### src/rtl/axis_measure_ctrl_master_pkg.sv
// Shared constants, opcodes and FSM state type for the AXI4-Lite control master
// that drives the s_axi_control port of axis_measure_top.
package axis_measure_ctrl_master_pkg;

  localparam int unsigned STORE_DATA_WIDTH = 4;

  localparam logic [31:0] CONTROL_OFFSET    = 32'h0000_0000;
  localparam logic [31:0] CYCLES_OFFSET     = 32'h0000_0010;
  localparam logic [31:0] LAST_FRAME_OFFSET = 32'h0000_0018;
  localparam logic [31:0] SIG_CLEAR         = 32'h0000_0001;
  localparam logic [31:0] SIG_START         = 32'h0000_0002;

  localparam logic [1:0] CMD_WRITE    = 2'd0;
  localparam logic [1:0] CMD_READ     = 2'd1;
  localparam logic [1:0] CMD_SNAPSHOT = 2'd2;

  localparam logic [1:0] RESP_OKAY   = 2'b00;
  localparam logic [1:0] RESP_EXOKAY = 2'b01;
  localparam logic [1:0] RESP_SLVERR = 2'b10;
  localparam logic [1:0] RESP_DECERR = 2'b11;

  typedef enum logic [2:0] {
    ST_IDLE,
    ST_WR_REQ,
    ST_WR_RESP,
    ST_RD_REQ,
    ST_RD_DATA,
    ST_RSP
  } state_t;

  function automatic logic [1:0] resp_worst(input logic [1:0] a, input logic [1:0] b);
    return (a > b) ? a : b;
  endfunction

endpackage

### src/rtl/axis_measure_ctrl_master.sv
// Single-outstanding AXI4-Lite initiator: turns host WRITE/READ/SNAPSHOT commands
// into bus transactions; every AXI and response output comes straight from a flop.
module axis_measure_ctrl_master
  import axis_measure_ctrl_master_pkg::*;
#(
  parameter logic [3:0] WSTRB_ALL = 4'hF
) (
  input  logic                          ap_clk,
  input  logic                          ap_rst,
  input  logic                          cmd_valid,
  output logic                          cmd_ready,
  input  logic [1:0]                    cmd_op,
  input  logic [31:0]                   cmd_addr,
  input  logic [STORE_DATA_WIDTH*8-1:0] cmd_wdata,
  output logic                          rsp_valid,
  input  logic                          rsp_ready,
  output logic [63:0]                   rsp_data,
  output logic [1:0]                    rsp_resp,
  output logic [31:0]                   m_axi_control_awaddr,
  output logic                          m_axi_control_awvalid,
  input  logic                          m_axi_control_awready,
  output logic [31:0]                   m_axi_control_wdata,
  output logic [3:0]                    m_axi_control_wstrb,
  output logic                          m_axi_control_wvalid,
  input  logic                          m_axi_control_wready,
  input  logic [1:0]                    m_axi_control_bresp,
  input  logic                          m_axi_control_bvalid,
  output logic                          m_axi_control_bready,
  output logic [31:0]                   m_axi_control_araddr,
  output logic                          m_axi_control_arvalid,
  input  logic                          m_axi_control_arready,
  input  logic [31:0]                   m_axi_control_rdata,
  input  logic [1:0]                    m_axi_control_rresp,
  input  logic                          m_axi_control_rvalid,
  output logic                          m_axi_control_rready
);

  state_t      r_state,     w_state_nxt;
  logic        r_snap,      w_snap_nxt;
  logic        r_beat,      w_beat_nxt;
  logic        r_aw_done,   w_aw_done_nxt;
  logic        r_w_done,    w_w_done_nxt;
  logic        r_awvalid,   w_awvalid_nxt;
  logic        r_wvalid,    w_wvalid_nxt;
  logic        r_bready,    w_bready_nxt;
  logic        r_arvalid,   w_arvalid_nxt;
  logic        r_rready,    w_rready_nxt;
  logic        r_rsp_valid, w_rsp_valid_nxt;
  logic        r_cmd_ready, w_cmd_ready_nxt;
  logic [31:0] r_awaddr,    w_awaddr_nxt;
  logic [31:0] r_araddr,    w_araddr_nxt;
  logic [31:0] r_wdata,     w_wdata_nxt;
  logic [63:0] r_rsp_data,  w_rsp_data_nxt;
  logic [1:0]  r_rsp_resp,  w_rsp_resp_nxt;
  logic [3:0]  r_wstrb;

  logic w_aw_hs;
  logic w_w_hs;

  assign w_aw_hs = r_awvalid && m_axi_control_awready;
  assign w_w_hs  = r_wvalid  && m_axi_control_wready;

  always_ff @(posedge ap_clk or posedge ap_rst) begin
    if (ap_rst) begin
      r_state     <= ST_IDLE;
      r_snap      <= 1'b0;
      r_beat      <= 1'b0;
      r_aw_done   <= 1'b0;
      r_w_done    <= 1'b0;
      r_awvalid   <= 1'b0;
      r_wvalid    <= 1'b0;
      r_bready    <= 1'b0;
      r_arvalid   <= 1'b0;
      r_rready    <= 1'b0;
      r_rsp_valid <= 1'b0;
      r_cmd_ready <= 1'b0;
      r_awaddr    <= '0;
      r_araddr    <= '0;
      r_wdata     <= '0;
      r_rsp_data  <= '0;
      r_rsp_resp  <= '0;
      r_wstrb     <= WSTRB_ALL;
    end else begin
      r_state     <= w_state_nxt;
      r_snap      <= w_snap_nxt;
      r_beat      <= w_beat_nxt;
      r_aw_done   <= w_aw_done_nxt;
      r_w_done    <= w_w_done_nxt;
      r_awvalid   <= w_awvalid_nxt;
      r_wvalid    <= w_wvalid_nxt;
      r_bready    <= w_bready_nxt;
      r_arvalid   <= w_arvalid_nxt;
      r_rready    <= w_rready_nxt;
      r_rsp_valid <= w_rsp_valid_nxt;
      r_cmd_ready <= w_cmd_ready_nxt;
      r_awaddr    <= w_awaddr_nxt;
      r_araddr    <= w_araddr_nxt;
      r_wdata     <= w_wdata_nxt;
      r_rsp_data  <= w_rsp_data_nxt;
      r_rsp_resp  <= w_rsp_resp_nxt;
      r_wstrb     <= WSTRB_ALL;
    end
  end

  // Next-state logic computes the registered value of every output, so each
  // valid/ready rises in the cycle after the decision that enables it.
  always_comb begin
    w_state_nxt     = r_state;
    w_snap_nxt      = r_snap;
    w_beat_nxt      = r_beat;
    w_aw_done_nxt   = r_aw_done;
    w_w_done_nxt    = r_w_done;
    w_awvalid_nxt   = r_awvalid;
    w_wvalid_nxt    = r_wvalid;
    w_bready_nxt    = r_bready;
    w_arvalid_nxt   = r_arvalid;
    w_rready_nxt    = r_rready;
    w_rsp_valid_nxt = r_rsp_valid;
    w_awaddr_nxt    = r_awaddr;
    w_araddr_nxt    = r_araddr;
    w_wdata_nxt     = r_wdata;
    w_rsp_data_nxt  = r_rsp_data;
    w_rsp_resp_nxt  = r_rsp_resp;

    unique case (r_state)
      ST_IDLE: begin
        if (cmd_valid && r_cmd_ready) begin
          w_rsp_resp_nxt = RESP_OKAY;
          w_rsp_data_nxt = '0;
          w_beat_nxt     = 1'b0;
          w_aw_done_nxt  = 1'b0;
          w_w_done_nxt   = 1'b0;
          w_snap_nxt     = (cmd_op == CMD_SNAPSHOT);
          unique case (cmd_op)
            CMD_WRITE: begin
              w_awaddr_nxt  = cmd_addr;
              w_wdata_nxt   = cmd_wdata;
              w_awvalid_nxt = 1'b1;
              w_wvalid_nxt  = 1'b1;
              w_state_nxt   = ST_WR_REQ;
            end
            CMD_READ: begin
              w_araddr_nxt  = cmd_addr;
              w_arvalid_nxt = 1'b1;
              w_state_nxt   = ST_RD_REQ;
            end
            CMD_SNAPSHOT: begin
              w_araddr_nxt  = CYCLES_OFFSET;
              w_arvalid_nxt = 1'b1;
              w_state_nxt   = ST_RD_REQ;
            end
            default: begin
              w_rsp_resp_nxt  = RESP_SLVERR;
              w_rsp_valid_nxt = 1'b1;
              w_state_nxt     = ST_RSP;
            end
          endcase
        end
      end

      ST_WR_REQ: begin
        if (w_aw_hs) begin
          w_awvalid_nxt = 1'b0;
          w_aw_done_nxt = 1'b1;
        end
        if (w_w_hs) begin
          w_wvalid_nxt = 1'b0;
          w_w_done_nxt = 1'b1;
        end
        if (w_aw_done_nxt && w_w_done_nxt) begin
          w_bready_nxt = 1'b1;
          w_state_nxt  = ST_WR_RESP;
        end
      end

      ST_WR_RESP: begin
        if (m_axi_control_bvalid) begin
          w_rsp_resp_nxt  = resp_worst(r_rsp_resp, m_axi_control_bresp);
          w_bready_nxt    = 1'b0;
          w_rsp_valid_nxt = 1'b1;
          w_state_nxt     = ST_RSP;
        end
      end

      ST_RD_REQ: begin
        if (m_axi_control_arready) begin
          w_arvalid_nxt = 1'b0;
          w_rready_nxt  = 1'b1;
          w_state_nxt   = ST_RD_DATA;
        end
      end

      ST_RD_DATA: begin
        if (m_axi_control_rvalid) begin
          w_rsp_resp_nxt = resp_worst(r_rsp_resp, m_axi_control_rresp);
          w_rready_nxt   = 1'b0;
          if (r_beat) begin
            w_rsp_data_nxt[63:32] = m_axi_control_rdata;
            w_rsp_valid_nxt       = 1'b1;
            w_state_nxt           = ST_RSP;
          end else begin
            w_rsp_data_nxt[31:0] = m_axi_control_rdata;
            if (r_snap) begin
              // Lo is committed even on an error resp; only hi follows.
              w_beat_nxt    = 1'b1;
              w_araddr_nxt  = CYCLES_OFFSET + 32'd4;
              w_arvalid_nxt = 1'b1;
              w_state_nxt   = ST_RD_REQ;
            end else begin
              w_rsp_valid_nxt = 1'b1;
              w_state_nxt     = ST_RSP;
            end
          end
        end
      end

      ST_RSP: begin
        if (rsp_ready) begin
          w_rsp_valid_nxt = 1'b0;
          w_state_nxt     = ST_IDLE;
        end
      end

      default: begin
        w_state_nxt = ST_IDLE;
      end
    endcase

    w_cmd_ready_nxt = (w_state_nxt == ST_IDLE);
  end

  assign cmd_ready             = r_cmd_ready;
  assign rsp_valid             = r_rsp_valid;
  assign rsp_data              = r_rsp_data;
  assign rsp_resp              = r_rsp_resp;
  assign m_axi_control_awaddr  = r_awaddr;
  assign m_axi_control_awvalid = r_awvalid;
  assign m_axi_control_wdata   = r_wdata;
  assign m_axi_control_wstrb   = r_wstrb;
  assign m_axi_control_wvalid  = r_wvalid;
  assign m_axi_control_bready  = r_bready;
  assign m_axi_control_araddr  = r_araddr;
  assign m_axi_control_arvalid = r_arvalid;
  assign m_axi_control_rready  = r_rready;

endmodule

### config.mk
export PLATFORM = ihp-sg13g2
export DESIGN_NAME = axis_measure_ctrl_master
export DESIGN_NICKNAME = d
export VERILOG_FILES = /design/src/rtl/axis_measure_ctrl_master_pkg.sv /design/src/rtl/axis_measure_ctrl_master.sv
export SDC_FILE = /design/constraint.sdc
export NUM_CORES = 1
export LEC_CHECK = 0
export ABC_CLOCK_PERIOD_IN_PS = 11150
export CORE_MARGIN = 18
export CORE_UTILIZATION = 41
export CTS_BUF_LIST = sg13g2_buf_16
export DETAILED_ROUTE_END_ITERATION = 12
export DONT_BUFFER_PORTS = 1
export PLACE_DENSITY_LB_ADDON = 0.08
export SLEW_MARGIN = 0
export SYNTH_ARGS = -nofsm -noshare
export SYNTH_HDL_FRONTEND = slang
export SYNTH_SLANG_ARGS = --single-unit
### constraint.sdc
create_clock -name ap_clk -period 11.15 [get_ports ap_clk]
set_clock_uncertainty 0.1 [all_clocks]
set_input_delay 2.23 -clock ap_clk [delete_from_list [all_inputs] [get_ports ap_clk]]
set_output_delay 2.23 -clock ap_clk [all_outputs]
set_load 0.03 [all_outputs]
==> reports/metrics.cfg, run 1 <==
[clock_network]
cts_tree=built
ctsHtreeMaxLevel=5
clkTransAtPathRegs_ps=20
clock_path_buffers=3
cts_buffers=49
cts_setup_buffers=0
cts-resized-gates=0
hold_buffers=0
cts.root.buffer_cell=buf_16
insertion_delay_ps=280
cts_sinks=176

[sta]
setup_viol=0
hold_viol_final=0
worst_pin_slew_ps=241
finalSetupTns_ps=0
slew_viol_final=0
holdWs_ps=186
rsz0062_at_grt=false
fin_crit_sh_pct=35.6
final.min_clock_period_ps=3970
fanout_violations=1
slew_headroom_pct=90.4
max_freq_ghz=0.252

[setup_path]
critPathMostFrequentCell=buf_1
cp.buffers_inverters=8
crit_path_start_kind=input port
crit_chain=inv_1 > buf_1 > buf_1 > buf_1 > buf_1 > buf_1 > buf_1 > buf_1
crit_type=in2async
cpPeakStageDelay_ps=250
cp.required_ps=11160
path_delay_family=buffers and inverters
path_max_fanout=8
critPathArrivalTime_ps=3980
crit_path_end_kind=asynchronous set/reset pin
cpMaxStageDelayCell=buf_1

[global_route]
grtUsagemetal4_pct=0.00931
gr-usage-metal2_pct=18.8
track_usage_pct=8.09
busiest_layer=Metal2
grt_max_degree=17
grt_pass1_wl_um=42500
first_global_vias=5181
antenna_found_initial=0
overflow=0
use_metal3_pct=14.0

[floorplan]
taps=0
die_width_um=217
die_h_um=217
core_area_um2=32100
rows=47
io_pins=284
die_area_um2=47000
start_util_pct=41.8

[logic_synthesis]
syn_inst=649
synth_area_per_cell_um2=20.6
ys_warn_count=1
synth.cell_area_um2=13400
ys_seq_area_share_pct=64.4
synth_seq_cells=176
ys_types=29

[power_and_ir_drop]
total_leakage_power_nw=1140
worst_ir_drop_vdd_mv=1.28
powerDensity_nw_per_um2=180

[run_status]
status=finished with violations
violations=max-fanout violations

[final_layout]
drive_gt1_share_pct=7.05
final_cell_mix=176 x dfrbpq_1, 111 x nand2_1, 109 x o21ai_1, 80 x buf_1, 66 x mux2_1
fin_area_um2=15700
fin_nets=849
diodes=0
postLayoutCoreUtil_pct=49.0
layout_commonest_cell=dfrbpq_1
syn2layout_area_growth_pct=17.4

[place]
dpl_cell_area_um2=13400
place_congestion=0.585
post-dp-hpwl_um=23100
port_buffers=0

[drt]
routed_wl_um=28900
via_per_inst=6.59
drt_iter0_drc=242
routedWlPerCell_um=38.5
drc_errors=0
route.antenna.remaining_nets=0
num_vias=4953
drtPass1Iterations=4

[flow_run]
maxCapViolations=0

[hold_path]
hold_class=reg2reg

[routing by layer]
layer / vias up / wire length (um)
Metal2: 2395 / 14500
Metal4: 0 / 159
Metal3: 41 / 14300
Metal1: 2517 / -
Metal5: - / 0
[through the flow]
stage | power (mW) | std cells | worst slack, ps
2_1_floorplan | 1.84 | 652 | 5620
3_3_place_gp | 1.96 | 687 | 6970
3_5_place_dp | 1.97 | 687 | 6870
4_1_cts | 2.86 | 752 | 7170
5_1_grt | 2.94 | 752 | 7020
6_report | 2.84 | 752 | 7180
[cell usage after synthesis, drive strengths merged]
cell type / instances / share of area [%]
tiehi: 1 / 0.054
o21ai: 109 / 7.4
dfrbpq: 176 / 64
a221oi: 2 / 0.22
nand2: 111 / 6.0
nor3: 2 / 0.14
buf: 45 / 4.4
inv: 37 / 1.5
nand2b: 6 / 0.41
and2: 3 / 0.20
a21oi: 13 / 0.92
nor2: 20 / 1.1
nand4: 2 / 0.16
a22oi: 3 / 0.24
and3: 1 / 0.095
or2: 4 / 0.27
mux2: 66 / 8.9
nand3b: 2 / 0.19
nor2b: 2 / 0.16
xor2: 1 / 0.11
nor4: 1 / 0.081
nand3: 34 / 2.3
a21o: 8 / 0.76
[kinds of logic after synthesis]
group	share of synthesized area, %
other	0.0542
buffers and inverters	5.86
AOI/OAI and AO/OA	9.52
xor gates and xnor gates	0.108
DFF	64.4
and+or+nand+nor	11.2
muxes	8.94
[worst register-to-register path, stage by stage, from the launching register on]
cell and delay [ps]:
dfrbpq_1 280, nand3b_1 190, or2_1 200, nor2_2 150, buf_1 230, buf_1 250
buf_1 250, buf_1 230, mux2_1 200
[power by group]
| part | internal (mW) | total [mW] | switching [mW] |
|---|---|---|---|
| clock | 0.641 | 0.884 | 0.242 |
| sequential | 1.25 | 1.65 | 0.402 |
| combinational | 0.137 | 0.303 | 0.166 |
[flip-flops by register name, indices dropped and copies added, names as in the netlist, 2 cells and up]
name	cells
m_axi_control_araddr	32
m_axi_control_awaddr	32
r_state	3
rsp_resp	2
m_axi_control_wdata	32
rsp_data	64
[area by class of cell]
cell class	instances	area, um^2
Fill cell	1770	16300
Sequential cell	176	8620
Multi-Input combinational cell	390	3980
Clock buffer	49	2220
Timing Repair Buffer	80	581
Inverter	37	201
Clock inverter	16	87.1
Tie cell	4	29.0
[path summary, 6_finish.rpt]
check,start,to,slack (ps),cells after the start
worst min-delay path,r_aw_done,r_aw_done,190,2
max in group ap_clk,cmd_valid,m_axi_control_wdata[13],7340,8
worst min register to register,r_aw_done,r_aw_done,190,2
min in group asynchronous,ap_rst,m_axi_control_araddr[8],2130,1
worst max-delay path,ap_rst,rsp_data[23],7180,8
worst max register to register,cmd_ready,m_axi_control_wdata[13],8940,8
(Power assumes the default switching activity.)
==> run 2: changes to the inputs <==
--- a/config.mk
+++ b/config.mk
@@ -5,7 +5,8 @@
 export SDC_FILE = /design/constraint.sdc
 export NUM_CORES = 1
 export LEC_CHECK = 0
-export ABC_CLOCK_PERIOD_IN_PS = 11150
+export ABC_AREA = 1
+export ABC_CLOCK_PERIOD_IN_PS = 3600
 export CORE_MARGIN = 18
 export CORE_UTILIZATION = 41
 export CTS_BUF_LIST = sg13g2_buf_16
==> constraint.sdc (replaced) <==
create_clock -name ap_clk -period 3.6 [get_ports ap_clk]
set_clock_uncertainty 0.1 [all_clocks]
set_input_delay 0.72 -clock ap_clk [delete_from_list [all_inputs] [get_ports ap_clk]]
set_output_delay 0.72 -clock ap_clk [all_outputs]
set_load 0.03 [all_outputs]
==> run 2 against run 1 <==
  * The run still ends with max-fanout violations unresolved
  * Sequential power rose to 3.0 times the previous value
  * Clock power rose to 3.1 times the previous value
  * Worst setup slack got worse by 5700 ps
  * Combinational power rose to 3.1 times the previous value
  * Critical path depth rose by 4
  * Hold slack improved by 15 ps
  * Final area rose by 3.0%
  * Synthesized cell count rose by 14%
  * Highest routed layer unchanged
  * Die area rose by 3.5%
  * Core utilization fell by 0.47 points
  * Routed wire length rose by 2.2%
  * Non-clock buffer count fell by 4
==> reports/metrics.cfg, run 2 <==
[run_status]
status=finished with violations
violations=max-fanout violations

[floorplan]
rows=48
die_area_um2=48600
die_width_um=220
taps=0
core_area_um2=33400
die_h_um=220
start_util_pct=41.8
io_pins=284

[drt]
drtPass1Iterations=4
via_per_inst=6.07
routedWlPerCell_um=35.2
drc_errors=0
routed_wl_um=29600
route.antenna.remaining_nets=0
drt_iter0_drc=235
num_vias=5108

[final_layout]
diodes=0
fin_cells=841
fin_area_um2=16200
largest_reg_flops=64
final_cell_mix=176 x dfrbpq_1, 171 x nand2_1, 106 x o21ai_1, 99 x inv_1, 76 x buf_1
layout_commonest_cell=dfrbpq_1
fillers=1880
syn2layout_area_growth_pct=16.1
drive_gt1_share_pct=7.02
fin_nets=938

[global_route]
first_global_vias=5465
grt_max_degree=17
grt_pass1_wl_um=42700
antenna_found_initial=0
track_usage_pct=7.95
overflow=0

[sta]
fanout_violations=1
max_freq_ghz=0.483
hold_viol_final=0
holdWs_ps=201
slew_viol_final=0
slew_headroom_pct=80.9
setup_viol=0
rsz0062_at_grt=false
worst_pin_slew_ps=478
final.min_clock_period_ps=2070
finalSetupTns_ps=0
fin_crit_sh_pct=57.5

[setup_path]
r2r_slack_ps=1640
worstReg2RegEnd=rsp_data[13]
crit_start=cmd_valid
endpoint=rsp_data[13]
reg2regPathDepth=12
critPathArrivalTime_ps=2120
crit_type=in2reg
crit_path_start_kind=input port
cp.required_ps=3650
crit_path_end_kind=flop
path_max_fanout=8
crit-reg2reg-launch=cmd_ready

[power_and_ir_drop]
clkPwrFrac_pct=31.4
cellInternalPower_mw=6.23
total_leakage_power_nw=1190
pwr-share-comb_pct=10.9
p_sw_share_pct=28.1
switchingPower_mw=2.44
p_seq_share_pct=57.7
worst_ir_drop_vdd_mv=5.95
power_mw=8.67
powerDensity_nw_per_um2=535

[place]
dp_cells=776
dpl_cell_area_um2=13900
place_congestion=0.584
post-dp-hpwl_um=24100
port_buffers=0

[logic_synthesis]
synth-main-ff-cell=dfrbpq_1
yosys-top-cells-count=176 x dfrbpq_1, 171 x nand2_1, 106 x o21ai_1
synth.cell_area_um2=14000
ys_seq_area_share_pct=61.8
yosys.area.top_type=dfrbpq_1
ys_warn_count=1
synth_top_area_share_pct=61.8
synth_area_per_cell_um2=18.9
syn_inst=738
synth_seq_cells=176
ys_types=24
yosysMostFrequentCell=dfrbpq_1
yosys-top-cells-area=dfrbpq_1 62%, nand2_1 8.9%, mux2_1 8.3%, o21ai_1 6.9%, inv_1 3.3%

[clock_network]
ctsHtreeMaxLevel=5
cts_buffers=49
cts_setup_buffers=0
clkTransAtPathRegs_ps=20
cts_tree=built
cts.root.buffer_cell=buf_16
clock_path_buffers=3
insertion_delay_ps=280
cts-resized-gates=0
cts_sinks=176
hold_buffers=0

[hold_path]
hold_depth=2
hold_class=reg2reg

[flow_run]
maxCapViolations=0

-- run 2: cell count changes in the layout (fill, tap and decap cells not counted), moves of 3 or more --
cell / change
a21o_1: -6
a21oi_1: -6
inv_2: +3
and2_1: -3
nor2_1: +3
nor2b_1: +35
nand2_1: +60
or2_1: -4
inv_1: +46
o21ai_1: -3
buf_1: -4
nand3_1: -21
nand2b_1: -4
-- run 2: final cells by class --
class / count / area (um^2) / area share [%]
Clock inverter: 16 / 87.1 / 0.538
Sequential cell: 176 / 8620 / 53.2
Multi-Input combinational cell: 434 / 4210 / 26.0
Tie cell: 4 / 29.0 / 0.179
Inverter: 86 / 474 / 2.92
Clock buffer: 49 / 2220 / 13.7
Timing Repair Buffer: 76 / 552 / 3.40
-- run 2: logic make-up after synthesis --
logic type                count (synthesis)  share of synthesized area, %
buffers and inverters                   127                          7.95
muxes                                    64                          8.32
DFF                                     176                          61.8
and+or+nand+nor                         254                          14.2
xor gates and xnor gates                  1                         0.104
other                                     1                        0.0520
AOI/OAI and AO/OA                       115                          7.54
-- run 2: power groups by stage --
stage	logic (mW)	clock network [mW]	registers (mW)
floorplan	0.887	0	4.79
global placement	0.919	0	5.06
detailed placement	0.947	0	5.05
CTS	0.948	2.76	5.04
global route	1.07	2.85	5.10
finish	0.943	2.72	5.01
-- run 2: worst min path at each step --
| stage | startpoint | end | slack (ps) |
|---|---|---|---|
| after floorplan | r_beat | r_beat | 180 |
| after global placement | r_beat | r_beat | 210 |
| after detailed placement | r_beat | r_beat | 200 |
| after CTS | r_beat | r_beat | 210 |
| after global routing | r_beat | r_beat | 220 |
| final | r_beat | r_beat | 200 |
-- run 2: per-stage QoR --
| stage | util, % | setup slack (ps) |
|---|---|---|
| finish | 48.6 | 1530 |
| CTS | 48.6 | 1570 |
| global route | 48.6 | 1330 |
| detailed placement | 41.6 | 1250 |
| global placement | 41.6 | 1310 |
| floorplan | - | 1050 |
-- run 2: metal layers --
| metal | vias up | routed length [um] | GRT usage [%] |
|---|---|---|---|
| Metal2 | 2390 | 14900 | 18.1 |
| Metal3 | 40 | 14400 | 14.0 |
| Metal1 | 2678 | - | - |
| Metal5 | - | 0 | 0 |
| Metal4 | 0 | 264 | 0.0906 |
-- run 2: worst max-delay path, cell delays in order --
cell and delay [ps]:
nand2_1 50, inv_1 50, nand2_2 50, buf_1 150, o21ai_1 120, inv_2 80, nor2_2 150, buf_1 200
buf_1 200, buf_1 190, nand2_1 80, o21ai_1 50
==> run 3: changes to the inputs <==
--- a/config.mk
+++ b/config.mk
@@ -6,7 +6,7 @@
 export NUM_CORES = 1
 export LEC_CHECK = 0
 export ABC_AREA = 1
-export ABC_CLOCK_PERIOD_IN_PS = 3600
+export ABC_CLOCK_PERIOD_IN_PS = 1960
 export CORE_MARGIN = 18
 export CORE_UTILIZATION = 41
 export CTS_BUF_LIST = sg13g2_buf_16
==> constraint.sdc (replaced) <==
create_clock -name ap_clk -period 1.96 [get_ports ap_clk]
set_clock_uncertainty 0.1 [all_clocks]
set_input_delay 0.392 -clock ap_clk [delete_from_list [all_inputs] [get_ports ap_clk]]
set_output_delay 0.392 -clock ap_clk [all_outputs]
set_load 0.03 [all_outputs]
==> run 3 against run 2 <==
  * The run still ends with max-fanout violations unresolved
  * Core utilization up 0.92 points
  * Final area up 1.9%
  * Largest cell class unchanged
  * Register-to-register slack lost 1300 ps
  * Non-clock buffer count rose by 23
  * Combinational power grew 97%
  * Sequential power increased by 83%
==> reports/metrics.cfg, run 3 (same netlist as run 2, synthesis figures left out) <==
[run_status]
status=finished with violations
violations=max-fanout violations

[power_and_ir_drop]
powerDensity_nw_per_um2=974
pwr-share-comb_pct=11.6
switchingPower_mw=4.53
total_leakage_power_nw=1180
p_sw_share_pct=28.2
worst_ir_drop_vdd_mv=14.1
clkPwrFrac_pct=31.3
cellInternalPower_mw=11.5
p_seq_share_pct=57.2

[setup_path]
crit_chain=nor2_2 > nand2_2 > buf_1 > buf_1 > nor2_1 > nor2_2 > buf_2 > buf_2 > nand2_1 > o21ai_1
cpPeakStageDelay_ps=260
crit_path_start_kind=flop
crit_type=reg2reg
cp.required_ps=2010
critPathArrivalTime_ps=1680
cpMaxStageDelayCell=dfrbpq_1
crit_path_end_kind=flop
path_max_fanout=8
reg2regPathDepth=10

[drt]
metal2Wirelength_um=15300
wl_metal3_um=14600
route.antenna.remaining_nets=0
drc_errors=0
num_vias=5254
drtPass1Iterations=4
drt_iter0_drc=184
routedWlPerCell_um=34.8
wl_metal4_um=213
via_per_inst=6.08
routed_wl_um=30100

[clock_network]
ctsHtreeMaxLevel=5
hold_buffers=0
cts_tree=built
clock_path_buffers=3
clkTransAtPathRegs_ps=20
insertion_delay_ps=280
cts.root.buffer_cell=buf_16
cts_sinks=176
cts-resized-gates=0
cts_buffers=49
cts_setup_buffers=0

[sta]
final.min_clock_period_ps=1630
setup_ws_ps=334
max_freq_ghz=0.615
setup_viol=0
slew_viol_final=0
slew_headroom_pct=89.4
fanout_violations=1
hold_viol_final=0
worst_pin_slew_ps=267
fin_crit_sh_pct=82.9
finalSetupTns_ps=0
rsz0062_at_grt=false
holdWs_ps=119

[final_layout]
fin_cells=864
syn2layout_area_growth_pct=18.3
final_cell_mix=176 x dfrbpq_1, 171 x nand2_1, 106 x o21ai_1, 99 x inv_1, 71 x buf_1
postLayoutCoreUtil_pct=49.5
fin_nets=961
diodes=0
drive_gt1_share_pct=10.1
largest_reg_flops=64
layout_commonest_cell=dfrbpq_1

[floorplan]
taps=0
rows=48
start_util_pct=41.8
die_width_um=220
core_area_um2=33400
die_area_um2=48600
die_h_um=220
io_pins=284

[place]
post-dp-hpwl_um=24100
dp_cells=799
place_ws_ps=294
port_buffers=0
place_congestion=0.584

[global_route]
overflow=0
grtUsagemetal4_pct=0.0816
gr-usage-metal2_pct=18.8
grt_max_degree=17
antenna_found_initial=0
use_metal3_pct=14.2
first_global_vias=5638
track_usage_pct=8.15
busiest_layer=Metal2
grt_pass1_wl_um=44000

[flow_run]
maxCapViolations=0

[hold_path]
hold_class=in2reg
hold_depth=2

## run 3: through the flow
step / cell area (um^2) / power, mW
final: 16500 / 16.1
after CTS: 16500 / 16.2
after floorplan: 14000 / 10.4
after global routing: 16500 / 16.7
after detailed placement: 14200 / 11.1
after global placement: 14200 / 11.1
## run 3: critical path: cells and delay by family, from the launching register on
| kind | cells | cell delay (ps) |
|---|---|---|
| compound gates | 1 | 40 |
| buf+inv | 4 | 630 |
| flops | 1 | 260 |
| simple gates | 5 | 450 |
## run 3: worst paths after layout
path / start / to / slack, ps
max: r_state[0] / rsp_data[33] / 330
max reg2reg: r_state[0] / rsp_data[33] / 330
min: cmd_addr[28] / m_axi_control_araddr[28] / 120
min reg2reg: r_beat / r_beat / 210
min in group asynchronous: ap_rst / m_axi_control_wdata[31] / 180
max in group asynchronous: ap_rst / m_axi_control_awaddr[18] / 930
## run 3: layout make-up
type	instances	area, um^2
clock buffers	49	2220
tie cells	4	29.0
multi-input cells	434	4210
repair buffers	99	856
inverters	86	477
fillers	1829	16800
clock inverters	16	87.1
flip-flops and latches	176	8620
## run 3: routing by layer
| metal | part of all wire, % | vias to the layer above |
|---|---|---|
| Metal2 | 51 | 2471 |
| Metal4 | 0.71 | 0 |
| Metal3 | 48 | 49 |
| Metal1 | - | 2734 |
| Metal5 | 0 | - |
## run 3: power groups by stage
stage / Combinational, mW / Sequential, mW / Clock (mW)
after floorplan: 1.63 / 8.79 / 0
after global placement: 1.80 / 9.30 / 0
after detailed placement: 1.86 / 9.28 / 0
after CTS: 1.86 / 9.26 / 5.07
after global routing: 2.10 / 9.36 / 5.24
final: 1.86 / 9.19 / 5.03
